This design was run with modified .lib files in place of the original ASAP7 PDK's. Gate delays, capacitances and power were changed (see the excerpt below), so these are not the results of the original ASAP7. The PDK's .lef, .gds and wire RC files are unchanged.

[config.mk]
export PLATFORM = asap7
export DESIGN_NAME = or_truth_table_sequencer_flat
export DESIGN_NICKNAME = d
export VERILOG_FILES = /design/src/rtl/or_truth_table_sequencer_if.sv /design/src/rtl/or_truth_table_sequencer.sv /design/src/flat_wrapper.sv
export SDC_FILE = /design/constraint.sdc
export NUM_CORES = 1
export LEC_CHECK = 0
export BC_NLDM_LIB_FILES = /design/modified/asap7sc7p5t_AO_RVT_FF_nldm_211120.lib /design/modified/asap7sc7p5t_INVBUF_RVT_FF_nldm_220122.lib /design/modified/asap7sc7p5t_OA_RVT_FF_nldm_211120.lib /design/modified/asap7sc7p5t_SIMPLE_RVT_FF_nldm_211120.lib /design/modified/asap7sc7p5t_SEQ_RVT_FF_nldm_220123.lib
export BUFFER_PORTS_ARGS = -buffer_cell BUFx2_ASAP7_75t_R
export CAP_MARGIN = 10
export CORE_MARGIN = 1.2
export CORE_UTILIZATION = 55
export CORNER = BC
export DETAILED_ROUTE_END_ITERATION = 10
export GPL_TIMING_DRIVEN = 0
export PLACE_DENSITY = 0.86
export SLEW_MARGIN = 40
export SYNTH_ARGS = -nofsm -noshare
export SYNTH_HDL_FRONTEND = slang
export SYNTH_SLANG_ARGS = --single-unit
[constraint.sdc]
# times in ps, capacitances in fF
create_clock -name clk -period 180 [get_ports clk]
set_input_delay 0 -clock clk [delete_from_list [all_inputs] [get_ports clk]]
set_output_delay 0 -clock clk [all_outputs]
set_load 5 [all_outputs]
[src/rtl/or_truth_table_sequencer_if.sv]
// Bus between the OR truth-table sequencer and the environment around it:
// run control, gate stimulus/response and the result registers.
interface or_truth_table_sequencer_if #(
    parameter int N_INPUTS = 2
);
    logic                start;
    logic [N_INPUTS-1:0] vec;
    logic                dut_result;
    logic                busy;
    logic                done;
    logic [N_INPUTS:0]   err_count;
    logic [N_INPUTS-1:0] first_err_vec;
    logic                first_err_valid;
    logic                pass;

    // master = the sequencer, slave = the host/gate side
    modport master (
        input  start, dut_result,
        output vec, busy, done, err_count, first_err_vec, first_err_valid, pass
    );
    modport slave (
        output start, dut_result,
        input  vec, busy, done, err_count, first_err_vec, first_err_valid, pass
    );
endinterface

[src/rtl/or_truth_table_sequencer.sv]
// Walks every input vector of an OR gate from all-ones down to zero, holds each
// for SETTLE_CYCLES, samples the gate and tallies mismatches against |vec.
module or_truth_table_sequencer #(
    parameter int N_INPUTS      = 2,
    parameter int SETTLE_CYCLES = 1
) (
    input  logic                              clk,
    input  logic                              reset,
    or_truth_table_sequencer_if.master        bus
);
    localparam int CW = (SETTLE_CYCLES < 1) ? 1 : $clog2(SETTLE_CYCLES + 1);

    typedef enum logic [1:0] {S_IDLE, S_WAIT, S_SAMPLE, S_DONE} state_t;

    state_t              state_q, state_d;
    logic [CW-1:0]       cnt_q, cnt_d;
    logic [N_INPUTS-1:0] vec_q, vec_d;
    logic                busy_q, busy_d;
    logic                done_q, done_d;
    logic [N_INPUTS:0]   err_q, err_d;
    logic [N_INPUTS-1:0] fvec_q, fvec_d;
    logic                fval_q, fval_d;
    logic                pass_q, pass_d;
    logic                mismatch;

    assign mismatch = (bus.dut_result != (|vec_q));

    always_comb begin
        state_d = state_q;
        cnt_d   = cnt_q;
        vec_d   = vec_q;
        busy_d  = busy_q;
        done_d  = 1'b0;
        err_d   = err_q;
        fvec_d  = fvec_q;
        fval_d  = fval_q;
        pass_d  = pass_q;
        case (state_q)
            S_IDLE: begin
                if (bus.start) begin
                    state_d = S_WAIT;
                    vec_d   = '1;
                    cnt_d   = CW'(SETTLE_CYCLES);
                    err_d   = '0;
                    fval_d  = 1'b0;
                    fvec_d  = '0;
                    busy_d  = 1'b1;
                end
            end
            S_WAIT: begin
                cnt_d = cnt_q - CW'(1);
                if (cnt_q == CW'(1)) state_d = S_SAMPLE;
            end
            S_SAMPLE: begin
                if (mismatch) begin
                    err_d = err_q + (N_INPUTS+1)'(1);
                    if (!fval_q) begin
                        fvec_d = vec_q;
                        fval_d = 1'b1;
                    end
                end
                // pass must see an error found on this final vector, so use err_d
                if (vec_q == '0) begin
                    state_d = S_DONE;
                    done_d  = 1'b1;
                    busy_d  = 1'b0;
                    pass_d  = (err_d == '0);
                    vec_d   = '0;
                end else begin
                    vec_d   = vec_q - N_INPUTS'(1);
                    cnt_d   = CW'(SETTLE_CYCLES);
                    state_d = S_WAIT;
                end
            end
            S_DONE: begin
                state_d = S_IDLE;
            end
            default: state_d = S_IDLE;
        endcase
    end

    always_ff @(posedge clk) begin
        if (reset) begin
            state_q <= S_IDLE;
            cnt_q   <= '0;
            vec_q   <= '0;
            busy_q  <= 1'b0;
            done_q  <= 1'b0;
            err_q   <= '0;
            fvec_q  <= '0;
            fval_q  <= 1'b0;
            pass_q  <= 1'b0;
        end else begin
            state_q <= state_d;
            cnt_q   <= cnt_d;
            vec_q   <= vec_d;
            busy_q  <= busy_d;
            done_q  <= done_d;
            err_q   <= err_d;
            fvec_q  <= fvec_d;
            fval_q  <= fval_d;
            pass_q  <= pass_d;
        end
    end

    assign bus.vec             = vec_q;
    assign bus.busy            = busy_q;
    assign bus.done            = done_q;
    assign bus.err_count       = err_q;
    assign bus.first_err_vec   = fvec_q;
    assign bus.first_err_valid = fval_q;
    assign bus.pass            = pass_q;
endmodule

[src/flat_wrapper.sv]
// flat-port wrapper written by rule: the top's interface ports become plain ports
module or_truth_table_sequencer_flat 
#(
    parameter int N_INPUTS      = 2,
    parameter int SETTLE_CYCLES = 1
)
  (clk, reset, bus_start, bus_dut_result, bus_vec, bus_busy, bus_done, bus_err_count, bus_first_err_vec, bus_first_err_valid, bus_pass);
  or_truth_table_sequencer_if #(.N_INPUTS(N_INPUTS)) bus_i ();
  input  logic clk;
  input  logic reset;
  input wire logic [$bits(bus_i.start)-1:0] bus_start;
  input wire logic [$bits(bus_i.dut_result)-1:0] bus_dut_result;
  output wire logic [$bits(bus_i.vec)-1:0] bus_vec;
  output wire logic [$bits(bus_i.busy)-1:0] bus_busy;
  output wire logic [$bits(bus_i.done)-1:0] bus_done;
  output wire logic [$bits(bus_i.err_count)-1:0] bus_err_count;
  output wire logic [$bits(bus_i.first_err_vec)-1:0] bus_first_err_vec;
  output wire logic [$bits(bus_i.first_err_valid)-1:0] bus_first_err_valid;
  output wire logic [$bits(bus_i.pass)-1:0] bus_pass;
  assign bus_i.start = bus_start;
  assign bus_i.dut_result = bus_dut_result;
  assign bus_vec = bus_i.vec;
  assign bus_busy = bus_i.busy;
  assign bus_done = bus_i.done;
  assign bus_err_count = bus_i.err_count;
  assign bus_first_err_vec = bus_i.first_err_vec;
  assign bus_first_err_valid = bus_i.first_err_valid;
  assign bus_pass = bus_i.pass;
  or_truth_table_sequencer #(.N_INPUTS(N_INPUTS), .SETTLE_CYCLES(SETTLE_CYCLES)) u_core (.clk(clk), .reset(reset), .bus(bus_i));
endmodule
[asap7_excerpts/config.mk]
# From asap7/config.mk (excerpt)
# A value set with ?= is a default, which the design's own settings replace.
export DONT_USE_CELLS          = *x1p*_ASAP7* *xp*_ASAP7*
export DONT_USE_CELLS          += SDF* ICG*
export IO_PLACER_H             ?= M4
export IO_PLACER_V             ?= M5
export PLACE_DENSITY ?= 0.60
export MIN_ROUTING_LAYER       ?= M2
export MIN_CLK_ROUTING_LAYER   ?= M4
export MAX_ROUTING_LAYER       ?= M7
[asap7_excerpts/tech.lef]
# From asap7/lef/asap7_tech_1x_201209.lef (excerpt)
LAYER M1
  TYPE ROUTING ;
  DIRECTION VERTICAL ;
  PITCH 0.036 ;
  WIDTH 0.018 ;
END M1
LAYER M2
  TYPE ROUTING ;
  DIRECTION HORIZONTAL ;
  WIDTH 0.018 ;
  PITCH 0.045 0.036 ;
END M2
LAYER M3
  TYPE ROUTING ;
  DIRECTION VERTICAL ;
  PITCH 0.036 ;
  WIDTH 0.018 ;
END M3
LAYER M4
  TYPE ROUTING ;
  DIRECTION HORIZONTAL ;
  PITCH 0.048 ;
  WIDTH 0.024 ;
END M4
LAYER M5
  TYPE ROUTING ;
  DIRECTION VERTICAL ;
  PITCH 0.048 ;
  WIDTH 0.024 ;
END M5
LAYER M6
  TYPE ROUTING ;
  DIRECTION HORIZONTAL ;
  PITCH 0.064 ;
  WIDTH 0.032 ;
END M6
LAYER M7
  TYPE ROUTING ;
  DIRECTION VERTICAL ;
  PITCH 0.064 ;
  WIDTH 0.032 ;
  TYPE ROUTING ;
  DIRECTION VERTICAL ;
END M7
# From asap7/lef/asap7sc7p5t_28_R_1x_220121a.lef (excerpt)
SITE asap7sc7p5t
  CLASS CORE ;
  SIZE 0.054 BY 0.270 ;
END asap7sc7p5t
[asap7_excerpts/setRC.tcl]
# From asap7/setRC.tcl (excerpt)
# kohm/um and fF/um, for estimates until the routed wires are extracted.
set_layer_rc -layer M2 -resistance 4.62311E-02 -capacitance 1.84542E-01
set_layer_rc -layer M3 -resistance 3.63251E-02 -capacitance 1.53955E-01
set_layer_rc -layer M4 -resistance 2.03083E-02 -capacitance 1.89434E-01
set_layer_rc -layer M5 -resistance 1.93005E-02 -capacitance 1.71593E-01
set_layer_rc -layer M6 -resistance 1.18619E-02 -capacitance 1.76146E-01
set_layer_rc -layer M7 -resistance 1.25311E-02 -capacitance 1.47030E-01
set_wire_rc -signal -resistance 3.23151E-02 -capacitance 1.73323E-01
set_wire_rc -clock -resistance 5.13971E-02 -capacitance 1.44549E-01
[asap7_excerpts/modified/cells.lib]
/* modified .lib: these are not the original PDK's values */
/* Excerpt of the modified library that the flow read. Cells: for some kinds of gate, the type with
   the most total area after synthesis of the first run. It also covers part of the worst setup path
   after layout of the first run. Delay tables are given for some arcs of that path, cut to the rows
   and columns near its slews and loads. Further tables are examples, with their first few index
   points only. All files have the units and conditions of the first. Everything else is left out.
   */
/* /design/modified/asap7sc7p5t_AO_RVT_FF_nldm_211120.lib (modified) */
library (asap7sc7p5t_AO_RVT_FF_nldm_211120) {
  delay_model : table_lookup;
  capacitive_load_unit (1,ff);
  leakage_power_unit : "1pW";
  time_unit : "1ps";
  voltage_unit : "1V";
  nom_voltage : 0.77;
  lu_table_template (delay_template_7x7_x1) {
    variable_1 : input_net_transition;
    variable_2 : total_output_net_capacitance;
  }
  cell (AO21x1_ASAP7_75t_R) {
    area : 0.08748;
    leakage_power () {
      value : 89.3965;
    }
    pin (Y) {
      direction : output;
      function : "(A1 * A2) + (B)";
    }
    pin (A1) {
      direction : input;
      capacitance : 0.620008;
    }
    pin (A2) {
      direction : input;
      capacitance : 0.634173;
    }
    pin (B) {
      direction : input;
      capacitance : 0.634463;
    }
  }
  cell (AOI211x1_ASAP7_75t_R) {
    area : 0.17496;
    pin (Y) {
      direction : output;
      function : "(!A1 * !B * !C) + (!A2 * !B * !C)";
      timing () {
        related_pin : "A2";
        timing_sense : negative_unate;
        timing_type : combinational;
        cell_fall (delay_template_7x7_x1) {
          index_1 ("10, 20, 40");
          index_2 ("2.88, 5.76");
          values ( \
            "23.8426, 36.5873", \
            "27.2014, 39.8121", \
            "33.8413, 46.3885" \
          );
        }
      }
    }
    pin (A1) {
      direction : input;
      capacitance : 0.91577;
    }
    pin (A2) {
      direction : input;
      capacitance : 0.997;
    }
    pin (B) {
      direction : input;
      capacitance : 0.975073;
    }
    pin (C) {
      direction : input;
      capacitance : 1.05968;
    }
  }
}
/* /design/modified/asap7sc7p5t_INVBUF_RVT_FF_nldm_220122.lib (modified) */
library (asap7sc7p5t_INVBUF_RVT_FF_nldm_211120) {
  lu_table_template (delay_template_7x7_x1) {
    variable_1 : input_net_transition;
    variable_2 : total_output_net_capacitance;
  }
  power_lut_template (power_template_7x7_x1) {
    variable_1 : input_transition_time;
    variable_2 : total_output_net_capacitance;
  }
  cell (BUFx2_ASAP7_75t_R) {
    area : 0.0729;
    leakage_power () {
      value : 100.025;
    }
    pin (Y) {
      direction : output;
      function : "A";
    }
    pin (A) {
      direction : input;
      capacitance : 0.565501;
    }
  }
  cell (BUFx6f_ASAP7_75t_R) {
    area : 0.1458;
    pin (Y) {
      direction : output;
      function : "A";
      timing () {
        related_pin : "A";
        timing_sense : positive_unate;
        timing_type : combinational;
        cell_fall (delay_template_7x7_x1) {
          index_1 ("10, 20");
          index_2 ("5.76, 11.52");
          values ( \
            "11.2381, 13.3087", \
            "13.5635, 15.5963" \
          );
        }
      }
    }
    pin (A) {
      direction : input;
      capacitance : 1.3065;
    }
  }
  cell (INVx1_ASAP7_75t_R) {
    area : 0.04374;
    leakage_power () {
      value : 23.1575;
    }
    pin (Y) {
      direction : output;
      function : "!A";
      timing () {
        related_pin : "A";
        timing_sense : negative_unate;
        timing_type : combinational;
        cell_rise (delay_template_7x7_x1) {
          index_1 ("5, 10, 20");
          index_2 ("0.72, 1.44, 2.88");
          values ( \
            "3.50068, 4.83177, 7.43825", \
            "4.49689, 5.96524, 8.55998", \
            "5.90671, 7.85713, 10.9305" \
          );
        }
      }
      internal_power () {
        related_pin : "A";
        rise_power (power_template_7x7_x1) {
          index_1 ("5, 10");
          index_2 ("0.72, 1.44, 2.88");
          values ( \
            "0.107719, 0.11094, 0.113584", \
            "0.103715, 0.105653, 0.107616" \
          );
        }
      }
    }
    pin (A) {
      direction : input;
      capacitance : 0.861482;
    }
  }
}
/* /design/modified/asap7sc7p5t_OA_RVT_FF_nldm_211120.lib (modified) */
library (asap7sc7p5t_OA_RVT_FF_nldm_211120) {
  lu_table_template (delay_template_7x7_x1) {
    variable_1 : input_net_transition;
    variable_2 : total_output_net_capacitance;
  }
  power_lut_template (power_template_7x7_x1) {
    variable_1 : input_transition_time;
    variable_2 : total_output_net_capacitance;
  }
  cell (OA21x2_ASAP7_75t_R) {
    area : 0.10206;
    leakage_power () {
      value : 127.864;
    }
    pin (Y) {
      direction : output;
      function : "(A1 * B) + (A2 * B)";
      internal_power () {
        related_pin : "B";
        when : "(!A1 * A2)";
        rise_power (power_template_7x7_x1) {
          index_1 ("5, 10, 20");
          index_2 ("1.44, 2.88, 5.76");
          values ( \
            "0.156981, 0.164246, 0.172341", \
            "0.152715, 0.159498, 0.168024", \
            "0.149277, 0.15413, 0.15712" \
          );
        }
      }
    }
    pin (A1) {
      direction : input;
      capacitance : 0.772946;
    }
    pin (A2) {
      direction : input;
      capacitance : 0.810612;
    }
    pin (B) {
      direction : input;
      capacitance : 0.795401;
    }
  }
  cell (OAI21x1_ASAP7_75t_R) {
    area : 0.11664;
    pin (Y) {
      direction : output;
      function : "(!A1 * !A2) + (!B)";
      timing () {
        related_pin : "A1";
        timing_sense : negative_unate;
        timing_type : combinational;
        cell_rise (delay_template_7x7_x1) {
          index_1 ("20, 40, 80, 160");
          index_2 ("0.72, 1.44, 2.88");
          values ( \
            "8.61501, 10.3411, 13.2885", \
            "11.1431, 13.3883, 17.1713", \
            "14.7281, 17.6311, 22.5749", \
            "20.2284, 23.8817, 30.0698" \
          );
        }
      }
    }
    pin (A1) {
      direction : input;
      capacitance : 1.54901;
    }
    pin (A2) {
      direction : input;
      capacitance : 1.34865;
    }
    pin (B) {
      direction : input;
      capacitance : 1.72361;
    }
  }
}
/* /design/modified/asap7sc7p5t_SIMPLE_RVT_FF_nldm_211120.lib (modified) */
library (asap7sc7p5t_SIMPLE_RVT_FF_nldm_250407) {
  lu_table_template (delay_template_7x7) {
    variable_1 : input_net_transition;
    variable_2 : total_output_net_capacitance;
  }
  cell (AND4x1_ASAP7_75t_R) {
    area : 0.10206;
    cell_leakage_power : 49.8962;
    leakage_power () {
      value : 49.8962;
    }
    pin (Y) {
      direction : output;
      function : "(A * B * C * D)";
      timing () {
        related_pin : "A";
        timing_sense : positive_unate;
        timing_type : combinational;
        cell_rise (delay_template_7x7) {
          index_1 ("5, 10");
          index_2 ("0.72, 1.44, 2.88");
          values ( \
            "13.1337, 15.1245, 18.4665", \
            "13.9324, 15.9224, 19.256" \
          );
        }
      }
    }
    pin (A) {
      direction : input;
      capacitance : 0.887747;
    }
    pin (B) {
      direction : input;
      capacitance : 0.82871;
    }
    pin (C) {
      direction : input;
      capacitance : 0.82635;
    }
    pin (D) {
      direction : input;
      capacitance : 0.850576;
    }
  }
  cell (NAND2x1_ASAP7_75t_R) {
    area : 0.08748;
    cell_leakage_power : 88.3576;
    leakage_power () {
      value : 88.3576;
    }
    pin (Y) {
      direction : output;
      function : "(!A) + (!B)";
    }
    pin (A) {
      direction : input;
      capacitance : 1.26241;
    }
    pin (B) {
      direction : input;
      capacitance : 1.26424;
    }
  }
  cell (NAND2x2_ASAP7_75t_R) {
    area : 0.1458;
    pin (Y) {
      direction : output;
      function : "(!A) + (!B)";
      timing () {
        related_pin : "A";
        timing_sense : negative_unate;
        timing_type : combinational;
        cell_rise (delay_template_7x7) {
          index_1 ("5, 10");
          index_2 ("5.76, 11.52");
          values ( \
            "14.3181, 22.4034", \
            "16.0859, 24.196" \
          );
        }
      }
    }
    pin (A) {
      direction : input;
      capacitance : 2.45594;
    }
    pin (B) {
      direction : input;
      capacitance : 2.59946;
    }
  }
  cell (NOR2x1_ASAP7_75t_R) {
    area : 0.08748;
    cell_leakage_power : 57.7999;
    leakage_power () {
      value : 57.7999;
    }
    pin (Y) {
      direction : output;
      function : "(!A * !B)";
      timing () {
        related_pin : "A";
        timing_sense : negative_unate;
        timing_type : combinational;
        cell_rise (delay_template_7x7) {
          index_1 ("5, 10, 20");
          index_2 ("0.72, 1.44");
          values ( \
            "5.35426, 6.84497", \
            "6.316, 7.85429", \
            "7.55503, 9.38909" \
          );
        }
      }
    }
    pin (A) {
      direction : input;
      capacitance : 1.10033;
    }
    pin (B) {
      direction : input;
      capacitance : 1.11523;
    }
  }
  cell (OR5x1_ASAP7_75t_R) {
    area : 0.11664;
    cell_leakage_power : 54.4516;
    leakage_power () {
      value : 54.4516;
    }
    pin (Y) {
      direction : output;
      function : "(A) + (B) + (C) + (D) + (E)";
      timing () {
        related_pin : "A";
        timing_sense : positive_unate;
        timing_type : combinational;
        cell_rise (delay_template_7x7) {
          index_1 ("5, 10");
          index_2 ("0.72, 1.44");
          values ( \
            "8.24891, 9.72271", \
            "9.29417, 10.7678" \
          );
        }
      }
    }
    pin (A) {
      direction : input;
      capacitance : 0.805623;
    }
    pin (B) {
      direction : input;
      capacitance : 0.741919;
    }
    pin (C) {
      direction : input;
      capacitance : 0.739073;
    }
    pin (D) {
      direction : input;
      capacitance : 0.73965;
    }
    pin (E) {
      direction : input;
      capacitance : 0.797542;
    }
  }
  cell (XNOR2x2_ASAP7_75t_R) {
    area : 0.16038;
    cell_leakage_power : 128.123;
    leakage_power () {
      value : 128.123;
    }
    pin (Y) {
      direction : output;
      function : "(A * B) + (!A * !B)";
      timing () {
        related_pin : "B";
        timing_sense : non_unate;
        timing_type : combinational;
        cell_rise (delay_template_7x7) {
          index_1 ("20, 40");
          index_2 ("1.44, 2.88, 5.76");
          values ( \
            "28.7711, 31.4435, 36.2461", \
            "33.0211, 35.6962, 40.5013" \
          );
        }
      }
    }
    pin (A) {
      direction : input;
      capacitance : 1.04977;
    }
    pin (B) {
      direction : input;
      capacitance : 0.98391;
    }
  }
}
/* /design/modified/asap7sc7p5t_SEQ_RVT_FF_nldm_220123.lib (modified) */
library (asap7sc7p5t_SEQ_RVT_FF_nldm_220123) {
  lu_table_template (delay_template_7x7) {
    variable_1 : input_net_transition;
    variable_2 : total_output_net_capacitance;
  }
  power_lut_template (passive_power_template_7x1) {
    variable_1 : input_transition_time;
  }
  cell (DFFHQNx1_ASAP7_75t_R) {
    area : 0.2916;
    leakage_power () {
      value : 113.024;
    }
    pin (QN) {
      direction : output;
      function : "IQN";
      timing () {
        related_pin : "CLK";
        timing_sense : non_unate;
        timing_type : rising_edge;
        cell_fall (delay_template_7x7) {
          index_1 ("10, 20");
          index_2 ("1.44, 2.88, 5.76");
          values ( \
            "32.4659, 37.4926, 45.2", \
            "34.8288, 39.8503, 47.5601" \
          );
        }
      }
    }
    pin (CLK) {
      direction : input;
      capacitance : 0.762135;
      internal_power () {
        when : "(!D * !QN)";
        fall_power (passive_power_template_7x1) {
          index_1 ("5, 10, 20");
          values ( \
            "0.394167, 0.390985, 0.388153" \
          );
        }
      }
    }
    pin (D) {
      direction : input;
      capacitance : 0.907171;
    }
    ff (IQN,IQNN) {
      clocked_on : "CLK";
      next_state : "!D";
    }
  }
}
The following results are with the modified .lib, not the original.
-- Use of the excerpt's cells after synthesis of the first run
- instances and area (cell type ; number ; total area (sq um)):
    DFFHQNx1 ; 14 ; 4.082
    OA21x2 ; 8 ; 0.816
    INVx1 ; 16 ; 0.700
    OR5x1 ; 4 ; 0.467
    BUFx2 ; 6 ; 0.437
    NOR2x1 ; 4 ; 0.350
    XNOR2x2 ; 2 ; 0.321
    AND4x1 ; 3 ; 0.306
    BUFx6f ; 2 ; 0.292
    AO21x1 ; 3 ; 0.262
    NAND2x1 ; 3 ; 0.262
    OAI21x1 ; 2 ; 0.233
    AOI211x1 ; 1 ; 0.175
    NAND2x2 ; 1 ; 0.146
    types not in the excerpt (13) ; 29 ; 3.251
    total ; 98 ; 12.101

-- Worst setup path after layout of the first run, arc by arc
Loads are pin plus wire capacitance. Wire resistance can move a delay away from a plain table lookup.
- path kind: register to register
- clock arrival at the launching flip-flop: 23.9 ps
- arcs (cell type ; arc ; transitions ; wire delay to the input (ps) ; input transition (ps) ; fanout ; output load (fF) ; arc delay (ps)):
    DFFHQNx1 ; CLK -> QN ; rise -> fall ; 0.0 ; 16.2 ; 1 ; 1.49 ; 34.1
    BUFx6f ; A -> Y ; fall -> fall ; 0.1 ; 15.4 ; 6 ; 6.84 ; 12.7
    NAND2x2 ; A -> Y ; fall -> rise ; 0.5 ; 7.4 ; 6 ; 6.20 ; 15.6
    XNOR2x2 ; B -> Y ; rise -> rise ; 0.3 ; 25.2 ; 6 ; 5.19 ; 36.3
    AOI211x1 ; A2 -> Y ; rise -> fall ; 0.3 ; 24.1 ; 2 ; 3.31 ; 30.4
    OAI21x1 ; A1 -> Y ; fall -> rise ; 0.2 ; 44.3 ; 1 ; 1.00 ; 12.4
- arrival time: 166.8 ps
- data required time: 196.9 ps
- setup slack: 30.1 ps

The following results are with the modified .lib, not the original.
==> results.yml, run 1 <==
run_status:
  status: "complete, no violations"
yosys:
  syn_area_um2: 12.1
  synth_warnings: 1
  synthTopCellsByArea: "DFFHQNx1_ASAP7_75t_R 34%, OA21x2_ASAP7_75t_R 6.7%, INVx1_ASAP7_75t_R 5.8%, OR5x1_ASAP7_75t_R 3.9%, BUFx2_ASAP7_75t_R 3.6%"
  synth_sequential_area_ratio: 0.337
  synth_top_area_frac: 0.337
  synth_area_per_cell_um2: 0.123
  synth_nets: 102
  ys_seq_elements: 14
  synth_most_common_cell: "INVx1_ASAP7_75t_R"
  asr_flop_ratio_synth: 0
  synth.lib_cells_used.distinct: 27
  synth_area_leader_cell: "DFFHQNx1_ASAP7_75t_R"
  synth_cells: 98
  synth_top_flop_cell: "DFFHQNx1_ASAP7_75t_R"
  synth.cells.most_frequent: "16 x INVx1_ASAP7_75t_R, 14 x DFFHQNx1_ASAP7_75t_R, 8 x OA21x2_ASAP7_75t_R"
routing:
  route.detailed.vias_per_inst: 6.13
  post_detailed_route_drc_marker_count: 0
  route.vias.total: 914
  drt_wl_total_um: 206
  drt_pass1_iterations: 2
  route.antenna.remaining_nets: 0
  detail_route.iter0.violations: 2
  routed_wire_length_per_instance_um: 1.38
floorplanning:
  core_area_um2: 20.1
  die_w_um: 7.09
  fp.dieH_um: 7.09
  io_pins: 15
  placement_rows: 16
  floorplan.die_area_um2: 50.3
  initial_utilization: 0.603
setup_path:
  cp_top_family: "compound AO/OA/AOI/OAI gates"
  timing.critical_path.required_ps: 197
  path_max_fanout: 6
  path_cells: "BUFx6f -> NAND2x2 -> XNOR2x2 -> AOI211x1 -> OAI21x1"
  critPathMaxStageDelay_ps: 36
  cp_num_buf_inv: 1
  ff2ff_path_depth: 5
  timing.critical_path.slowest_stage_cell: "XNOR2x2_ASAP7_75t_R"
  critPathCaptureType: "flip-flop"
  critical_path.startpoint_type: "flip-flop"
  reg2reg_slack_ps: 30
  worstSetupPathType: "flip-flop to flip-flop"
  cp.arrival_ps: 167
  timing.critical_path.depth: 5
global_route:
  groute.usage.overall: 0.0534
  grt-ovfl-total: 0
  grt_pass1_wl_um: 345
  grt_max_degree: 11
  grt_pass1_vias: 835
placed_design:
  placement.io_buffers: 14
  placement_stage_worst_setup_slack_ps: 29.3
  gp_congestion: 0.472
  place_hpwl_um: 160
  place_inst: 144
clock_network:
  cts-buffers-inserted: 3
  cts_max_path_buffers: 2
  post_cts.resized_instances: 0
  cts.htree.levels: 1
  clk-insertion-delay-late_ps: 24
  postCtsSetupBuffers: 0
  clockRootBuffer: "BUFx2_ASAP7_75t_R"
  clkSlewWorstSetupHoldPaths_ps: 17
  clock-sinks: 14
  cts_tree: "done"
power_and_ir_drop:
  vdd.ir_drop.worst_v: 0.00567
  leakagePower_nw: 8.42
  pwr_density_cell_nw_per_um2: 14900
timing:
  rsz0062_at_grt: "false"
  max_slew_margin: 0.862
  min_period_ps: 150
  slew_violations: 0
  setup-tns-final_ps: 0
  achievable-frequency_ghz: 6.67
  fin_crit_sh: 0.833
  finalHoldViolCount: 0
  setup_slack_ps: 30.1
  setup-violations-final: 0
  tightest_pin_transition_ps: 44.3
  skew_ps: 1.85
hold_path:
  hold_path_depth: 3
  hold_path_class: "input pin to flip-flop"
final_layout:
  final-instance-count-excl-fill: 149
  drive_above_1_share: 0.453
  fillCellCount: 115
  diodes: 0
  area.growth.synth_to_final_pct: 19.2
  final_core_util: 0.719
  finish.net_count: 123
flow_run:
  cap_viol_max_count: 0
[final timing paths]
path,startpoint,endpoint
setup / recovery,u_core.bus.vec[0],u_core.bus.first_err_vec[1]
hold / removal,bus_start,u_core.state_q[0]
hold reg to reg,u_core.bus.first_err_vec[0],u_core.bus.first_err_vec[0]
setup reg to reg,u_core.bus.vec[0],u_core.bus.first_err_vec[1]
[worst min-delay path: cells and delay by family]
family	cells	cell delay, ps
AO/OA/AOI/OAI	2	28
buffers and inverters	1	11
[placed cells by master (no fill, tap or decap), drive strengths merged, types with 3 or more instances in the layout]
cell / count
AO21: 3
INV: 16
OR5: 4
NAND2: 4
AND4: 3
NOR2: 4
OA21: 8
AND2: 3
DFFHQN: 14
OR3: 5
BUF: 27
OR2: 5
OR4: 3
[cell families after synthesis]
family	after synthesis	synth area share
and+or+nand+nor	34	0.273
DFF	14	0.337
buffers and inverters	24	0.118
xor gates and xnor gates	3	0.0398
AOI/OAI and AO/OA	23	0.231
[power by group]
group | switching [mW] | internal [mW] | total [mW]
clock network | 0.0457 | 0.0168 | 0.0625
registers | 0.00324 | 0.0675 | 0.0708
logic | 0.0537 | 0.0276 | 0.0813
total | 0.103 | 0.112 | 0.215
[per-stage QoR]
| stage | instance area [µm²] | power (mW) | hold slack (ps) |
|---|---|---|---|
| 6_report | 14.4 | 0.215 | 4.32 |
| 4_1_cts | 14.4 | 0.216 | 3.80 |
| 3_3_place_gp | 14.1 | 0.153 | 16.3 |
| 2_1_floorplan | 12.1 | 0.142 | 3.38 |
| 5_1_grt | 14.4 | 0.223 | 3.52 |
| 3_5_place_dp | 14.1 | 0.153 | 16.2 |
[routing by layer]
metal	part of all wire	up-vias	wire length [µm]	track usage
M4	0.10	12	21	0.0233
M3	0.46	59	94	0.0926
M2	0.39	469	81	0.120
M6	0	0	0	0
M7	0	-	0	0
M1	-	374	-	-
M5	0.039	0	8	0.0274
[layout make-up]
| cell class | instances | area [µm²] | share of cell area |
|---|---|---|---|
| Tap cell | 32 | 0.933 | 0.0647 |
| Inverter | 16 | 0.700 | 0.0485 |
| Sequential cell | 14 | 4.08 | 0.283 |
| Buffer | 8 | 0.729 | 0.0506 |
| Clock buffer | 3 | 0.219 | 0.0152 |
| Timing Repair Buffer | 16 | 1.17 | 0.0809 |
| Multi-Input combinational cell | 60 | 6.59 | 0.457 |
[timing repair]
item | in CTS | in global routing
setup endpoints to repair | 0 | 0
hold buffers | 2 | 0
endpoints found under the hold margin | 2 | 0
[sequential cells by signal, indices dropped and copies added (netlist names)]
signal / count
u_core.state_q: 2
u_core.bus.err_count: 3
u_core.bus.first_err_vec: 2
u_core.bus.first_err_valid: 1
u_core.bus.pass: 1
u_core.bus.done: 1
u_core.bus.busy: 1
u_core.cnt_q: 1
u_core.bus.vec: 2
Note: power is estimated with default switching activity, not from simulation.
==> inputs of run 2 (changes only) <==
==> constraint.sdc (replaced) <==
# times in ps, capacitances in fF
create_clock -name clk -period 140 [get_ports clk]
set_input_delay 0 -clock clk [delete_from_list [all_inputs] [get_ports clk]]
set_output_delay 0 -clock clk [all_outputs]
set_load 5 [all_outputs]
The following results are with the modified .lib, not the original.
==> results.yml, run 2 (synthesis results as in run 1) <==
global_route:
  grt-ovfl-total: 0
  grt_pass1_wl_um: 363
  grt_max_degree: 11
  grt_pass1_vias: 900
  groute.usage.overall: 0.0553
power_and_ir_drop:
  vdd.ir_drop.worst_v: 0.00626
  combinationalPowerShare: 0.398
  leakagePower_nw: 8.87
  power.share.switching: 0.473
  pwr_density_cell_nw_per_um2: 19300
  share_clk_of_total_power: 0.284
  cellInternalPower_uw: 151
  total_switching_power_uw: 135
  p_seq_frac: 0.317
setup_path:
  path_cells: "BUFx6f -> NAND2x2 -> XNOR2x2 -> OR5x1 -> NAND3x1"
  critical_path.reg2reg.startpoint: "u_core.bus.vec[0]"
  critPathCaptureType: "flip-flop"
  cp.arrival_ps: 154
  critPathLaunch: "u_core.bus.vec[0]"
  reg2reg_slack_ps: 1
  critPathMaxStageDelay_ps: 39
  timing.critical_path.required_ps: 155
  cp_top_family: "simple AND/OR/NAND/NOR gates"
  critical_path.startpoint_type: "flip-flop"
  ff2ff_path_depth: 5
  cp-endpoint: "u_core.bus.err_count[0]"
  reg2reg_capture_point: "u_core.bus.err_count[0]"
  timing.critical_path.slowest_stage_cell: "XNOR2x2_ASAP7_75t_R"
  path_max_fanout: 6
  worstSetupPathType: "flip-flop to flip-flop"
  timing.critical_path.depth: 5
  cp_num_buf_inv: 1
floorplanning:
  io_pins: 15
  die_w_um: 7.09
  fp.dieH_um: 7.09
  core_area_um2: 20.1
  initial_utilization: 0.603
  floorplan.die_area_um2: 50.3
  placement_rows: 16
routing:
  drt_wl_total_um: 218
  detail_route.iter0.violations: 48
  drt_pass1_iterations: 3
  routed_wire_length_per_instance_um: 1.42
  route.detailed.vias_per_inst: 6.10
  route.vias.total: 940
  post_detailed_route_drc_marker_count: 0
  route.antenna.remaining_nets: 0
timing:
  rsz0062_at_grt: "true"
  tightest_pin_transition_ps: 40.7
  fin_crit_sh: 0.993
  finalHoldWorstSlack_ps: 3.99
  max_slew_margin: 0.873
  achievable-frequency_ghz: 7.19
  finalHoldViolCount: 0
  setup-tns-final_ps: 0
  skew_ps: 1.65
  slew_violations: 0
  setup-violations-final: 0
  min_period_ps: 139
clock_network:
  clock-sinks: 14
  cts_tree: "done"
  post_cts.resized_instances: 0
  cts_max_path_buffers: 2
  cts-buffers-inserted: 3
  clockRootBuffer: "BUFx2_ASAP7_75t_R"
  clkSlewWorstSetupHoldPaths_ps: 17
  clk-insertion-delay-late_ps: 24
  cts.htree.levels: 1
placed_design:
  gp_congestion: 0.472
  placement.io_buffers: 14
  place_hpwl_um: 163
hold_path:
  hold_path_class: "input pin to flip-flop"
final_layout:
  area.growth.synth_to_final_pct: 22.8
  multiInputGateArea_um2: 6.59
  diodes: 0
  fillCellCount: 103
  finish.net_count: 128
  final_common_cell: "BUFx2_ASAP7_75t_R"
  ff_latch_area_um2: 4.08
  most-common-layout-cells: "25 x BUFx2_ASAP7_75t_R, 16 x INVx1_ASAP7_75t_R, 14 x DFFHQNx1_ASAP7_75t_R"
  drive_above_1_share: 0.475
  largest_register_ffs: 3
flow_run:
  cap_viol_max_count: 0
run_status:
  status: "complete, no violations"
[run 2: what timing repair did]
| action | in CTS | in global routing |
|---|---|---|
| endpoints found under the hold margin | 2 | 0 |
| pin swaps | 2 | 2 |
| setup buffers | 1 | 4 |
| endpoints found under the setup margin | 7 | 4 |
| hold buffers | 2 | 0 |
[run 2: worst reg2reg max path, stage by stage (launching register included)]
cell and delay, ps:
DFFHQNx1_ASAP7_75t_R 34, BUFx6f_ASAP7_75t_R 12, NAND2x2_ASAP7_75t_R 11, XNOR2x2_ASAP7_75t_R 39
OR5x1_ASAP7_75t_R 23, NAND3x1_ASAP7_75t_R 11
[run 2: worst min-delay path by stage]
stage	startpoint	to	slack (ps)	cells after the start
global placement	reset	u_core.bus.done	16	3
floorplan	reset	u_core.bus.done	3	2
detailed placement	reset	u_core.bus.done	16	3
global route	bus_start	u_core.state_q[0]	4	3
CTS	bus_start	u_core.state_q[0]	4	3
finish	bus_start	u_core.state_q[0]	4	3
[run 2: area by class of cell]
cell class | count | area share
tap | 32 | 0.0628
inverter | 16 | 0.0471
sequential | 14 | 0.275
multi-input combinational | 60 | 0.444
timing repair buffer | 21 | 0.108
clock buffer | 3 | 0.0147
buffer | 8 | 0.0491
[run 2: per-layer routing]
| layer | vias to the layer above | share of wire | wire length (µm) | global-route usage |
|---|---|---|---|---|
| M7 | - | 0 | 0 | 0 |
| M6 | 0 | 0 | 0 | 0 |
| M5 | 0 | 0.028 | 6 | 0.0205 |
| M4 | 9 | 0.11 | 23 | 0.0200 |
| M3 | 55 | 0.51 | 111 | 0.114 |
| M2 | 492 | 0.35 | 77 | 0.114 |
| M1 | 384 | - | - | - |
[run 2: power by group through the flow]
stage	Combinational, mW	Sequential, mW	Clock, mW
after floorplan	0.0889	0.0933	0
after global placement	0.103	0.0936	0
after detailed placement	0.103	0.0937	0
after CTS	0.106	0.0909	0.0833
after global routing	0.119	0.0912	0.0864
final	0.114	0.0909	0.0814
[run 2: stage by stage]
stage	instance area, µm²	setup WS (ps)	cells	total power [mW]	util
2_1_floorplan	12.1	-1.98	98	0.182	-
3_3_place_gp	14.1	-7.94	144	0.196	0.701
5_1_grt	14.9	-1.99	154	0.296	0.741
6_report	14.9	1.01	154	0.286	0.741
4_1_cts	14.5	0.970	150	0.281	0.723
3_5_place_dp	14.1	-7.95	144	0.197	0.701
==> inputs of run 3 (changes only) <==
--- a/config.mk
+++ b/config.mk
@@ -9,11 +9,12 @@
 export BUFFER_PORTS_ARGS = -buffer_cell BUFx2_ASAP7_75t_R
 export CAP_MARGIN = 10
 export CORE_MARGIN = 1.2
-export CORE_UTILIZATION = 55
+export CORE_UTILIZATION = 59
 export CORNER = BC
+export CTS_CLUSTER_SIZE = 14
 export DETAILED_ROUTE_END_ITERATION = 10
 export GPL_TIMING_DRIVEN = 0
-export PLACE_DENSITY = 0.86
+export PLACE_DENSITY = 0.91
 export SLEW_MARGIN = 40
 export SYNTH_ARGS = -nofsm -noshare
 export SYNTH_HDL_FRONTEND = slang
==> constraint.sdc (replaced) <==
# times in ps, capacitances in fF
create_clock -name clk -period 170 [get_ports clk]
set_input_delay 0 -clock clk [delete_from_list [all_inputs] [get_ports clk]]
set_output_delay 0 -clock clk [all_outputs]
set_load 5 [all_outputs]
The following results are with the modified .lib, not the original.
==> results.yml, run 3 (synthesis results as in run 1) <==
run_status:
  status: "complete, no violations"
timing:
  min_period_ps: 154
  tightest_pin_transition_ps: 46.3
  setup-tns-final_ps: 0
  skew_ps: 2.15
  setup-violations-final: 0
  slew_violations: 0
  fin_crit_sh: 0.907
  max_slew_margin: 0.855
  finalHoldViolCount: 0
  achievable-frequency_ghz: 6.48
  rsz0062_at_grt: "false"
routing:
  route.antenna.remaining_nets: 0
  detail_route.iter0.violations: 32
  route.detailed.vias_per_inst: 6.21
  drt_wl_total_um: 219
  routed_wire_length_per_instance_um: 1.46
  route.vias.total: 931
  post_detailed_route_drc_marker_count: 0
  drt_pass1_iterations: 2
global_route:
  grt_max_degree: 11
  grt_pass1_wl_um: 380
  grt-ovfl-total: 0
  grt_pass1_vias: 863
  groute.usage.overall: 0.0610
final_layout:
  final_common_cell: "BUFx2_ASAP7_75t_R"
  area.growth.synth_to_final_pct: 19.6
  final-instance-count-excl-fill: 150
  drive_above_1_share: 0.458
  most-common-layout-cells: "25 x BUFx2_ASAP7_75t_R, 16 x INVx1_ASAP7_75t_R, 14 x DFFHQNx1_ASAP7_75t_R"
  largest_register_ffs: 3
  finish.net_count: 123
  diodes: 0
floorplanning:
  initial_utilization: 0.625
  floorplan.die_area_um2: 48.0
  placement_rows: 16
  io_pins: 15
  fp.dieH_um: 6.93
  die_w_um: 6.93
  core_area_um2: 19.4
clock_network:
  cts-buffers-inserted: 3
  clockRootBuffer: "BUFx2_ASAP7_75t_R"
  cts.htree.levels: 1
  cts_max_path_buffers: 2
  clkSlewWorstSetupHoldPaths_ps: 19
  post_cts.resized_instances: 0
  clock-sinks: 14
  cts_tree: "done"
  clk-insertion-delay-late_ps: 26
power_and_ir_drop:
  p_seq_frac: 0.314
  vdd.ir_drop.worst_v: 0.00604
  power.share.switching: 0.496
  leakagePower_nw: 8.44
  pwr_density_cell_nw_per_um2: 16400
  combinationalPowerShare: 0.366
  share_clk_of_total_power: 0.320
  total_switching_power_uw: 118
  cellInternalPower_uw: 120
setup_path:
  timing.critical_path.slowest_stage_cell: "XNOR2x2_ASAP7_75t_R"
  ff2ff_path_depth: 5
  worstSetupPathType: "flip-flop to flip-flop"
  cp.arrival_ps: 172
  reg2reg_slack_ps: 16
  critPathMaxStageDelay_ps: 37
  cp_top_family: "compound AO/OA/AOI/OAI gates"
  timing.critical_path.required_ps: 188
  critPathCaptureType: "flip-flop"
  critical_path.startpoint_type: "flip-flop"
  path_cells: "BUFx6f -> NAND2x2 -> XNOR2x2 -> AOI211x1 -> OAI21x1"
  reg2reg_capture_point: "u_core.bus.first_err_vec[0]"
  path_max_fanout: 6
  cp_num_buf_inv: 1
  critical_path.reg2reg.startpoint: "u_core.bus.vec[0]"
hold_path:
  holdPathEnd: "u_core.state_q[0]"
  hold_path_depth: 3
  hold_path_class: "input pin to flip-flop"
  min_from: "bus_start"
flow_run:
  cap_viol_max_count: 0
placed_design:
  placement.io_buffers: 14
  gp_congestion: 0.504
  place_hpwl_um: 167
  place_inst: 144
## run 3: worst min-delay path: cells and delay by family
family | cells | cell delay, ps
buf+inv | 1 | 11
compound gates | 2 | 28
## run 3: area by class of cell
class                           instances  area [µm²]
Sequential cell                        14        4.08
Buffer                                  8       0.729
Clock inverter                          1      0.0583
Timing Repair Buffer                   16        1.17
Tap cell                               32       0.933
Clock buffer                            3       0.219
Fill cell                             102        4.88
Multi-Input combinational cell         60        6.59
Inverter                               16       0.700
## run 3: power by group through the flow
stage | clock [mW] | sequential [mW] | combinational (mW)
after floorplan | 0 | 0.0768 | 0.0734
after global placement | 0 | 0.0771 | 0.0846
after detailed placement | 0 | 0.0771 | 0.0855
after CTS | 0.0759 | 0.0747 | 0.0863
after global routing | 0.0796 | 0.0750 | 0.0908
final | 0.0759 | 0.0746 | 0.0869
## run 3: how the worst max path moves through the flow
stage	start	end	slack, ps	cells after the start
2_1_floorplan	u_core.bus.vec[0]	u_core.bus.err_count[1]	26	5
3_3_place_gp	u_core.bus.vec[0]	u_core.bus.first_err_vec[0]	21	5
3_5_place_dp	u_core.bus.vec[0]	u_core.bus.first_err_vec[0]	17	5
4_1_cts	u_core.bus.vec[0]	u_core.bus.first_err_vec[0]	17	5
5_1_grt	u_core.bus.vec[1]	u_core.bus.first_err_vec[0]	11	5
6_report	u_core.bus.vec[0]	u_core.bus.first_err_vec[0]	16	5
## run 3: repair_timing
| action | CTS | global route |
|---|---|---|
| hold buffers | 2 | 0 |
| endpoints found under the setup margin | 0 | 0 |
| endpoints found under the hold margin | 4 | 0 |
| setup buffers | 0 | 0 |
## run 3: per-stage QoR
step | power, mW | util | instance area (µm²) | worst slack, ps | hold WS [ps]
after floorplan | 0.150 | - | 12.1 | 26.1 | 3.38
after global routing | 0.245 | 0.748 | 14.5 | 11.1 | 2.43
final | 0.237 | 0.748 | 14.5 | 15.7 | 2.73
after detailed placement | 0.163 | 0.726 | 14.1 | 17.4 | 17.1
after CTS | 0.237 | 0.748 | 14.5 | 16.9 | 2.39
after global placement | 0.162 | 0.726 | 14.1 | 20.6 | 16.4
## run 3: per-layer routing
metal,global-route usage,vias to the layer above,wire [µm],share of wire
M1,-,375,-,-
M4,0.0283,13,26,0.12
M5,0.0264,0,9,0.041
M7,0,-,0,0
M2,0.131,474,78,0.36
M6,0,0,0,0
M3,0.113,69,105,0.48
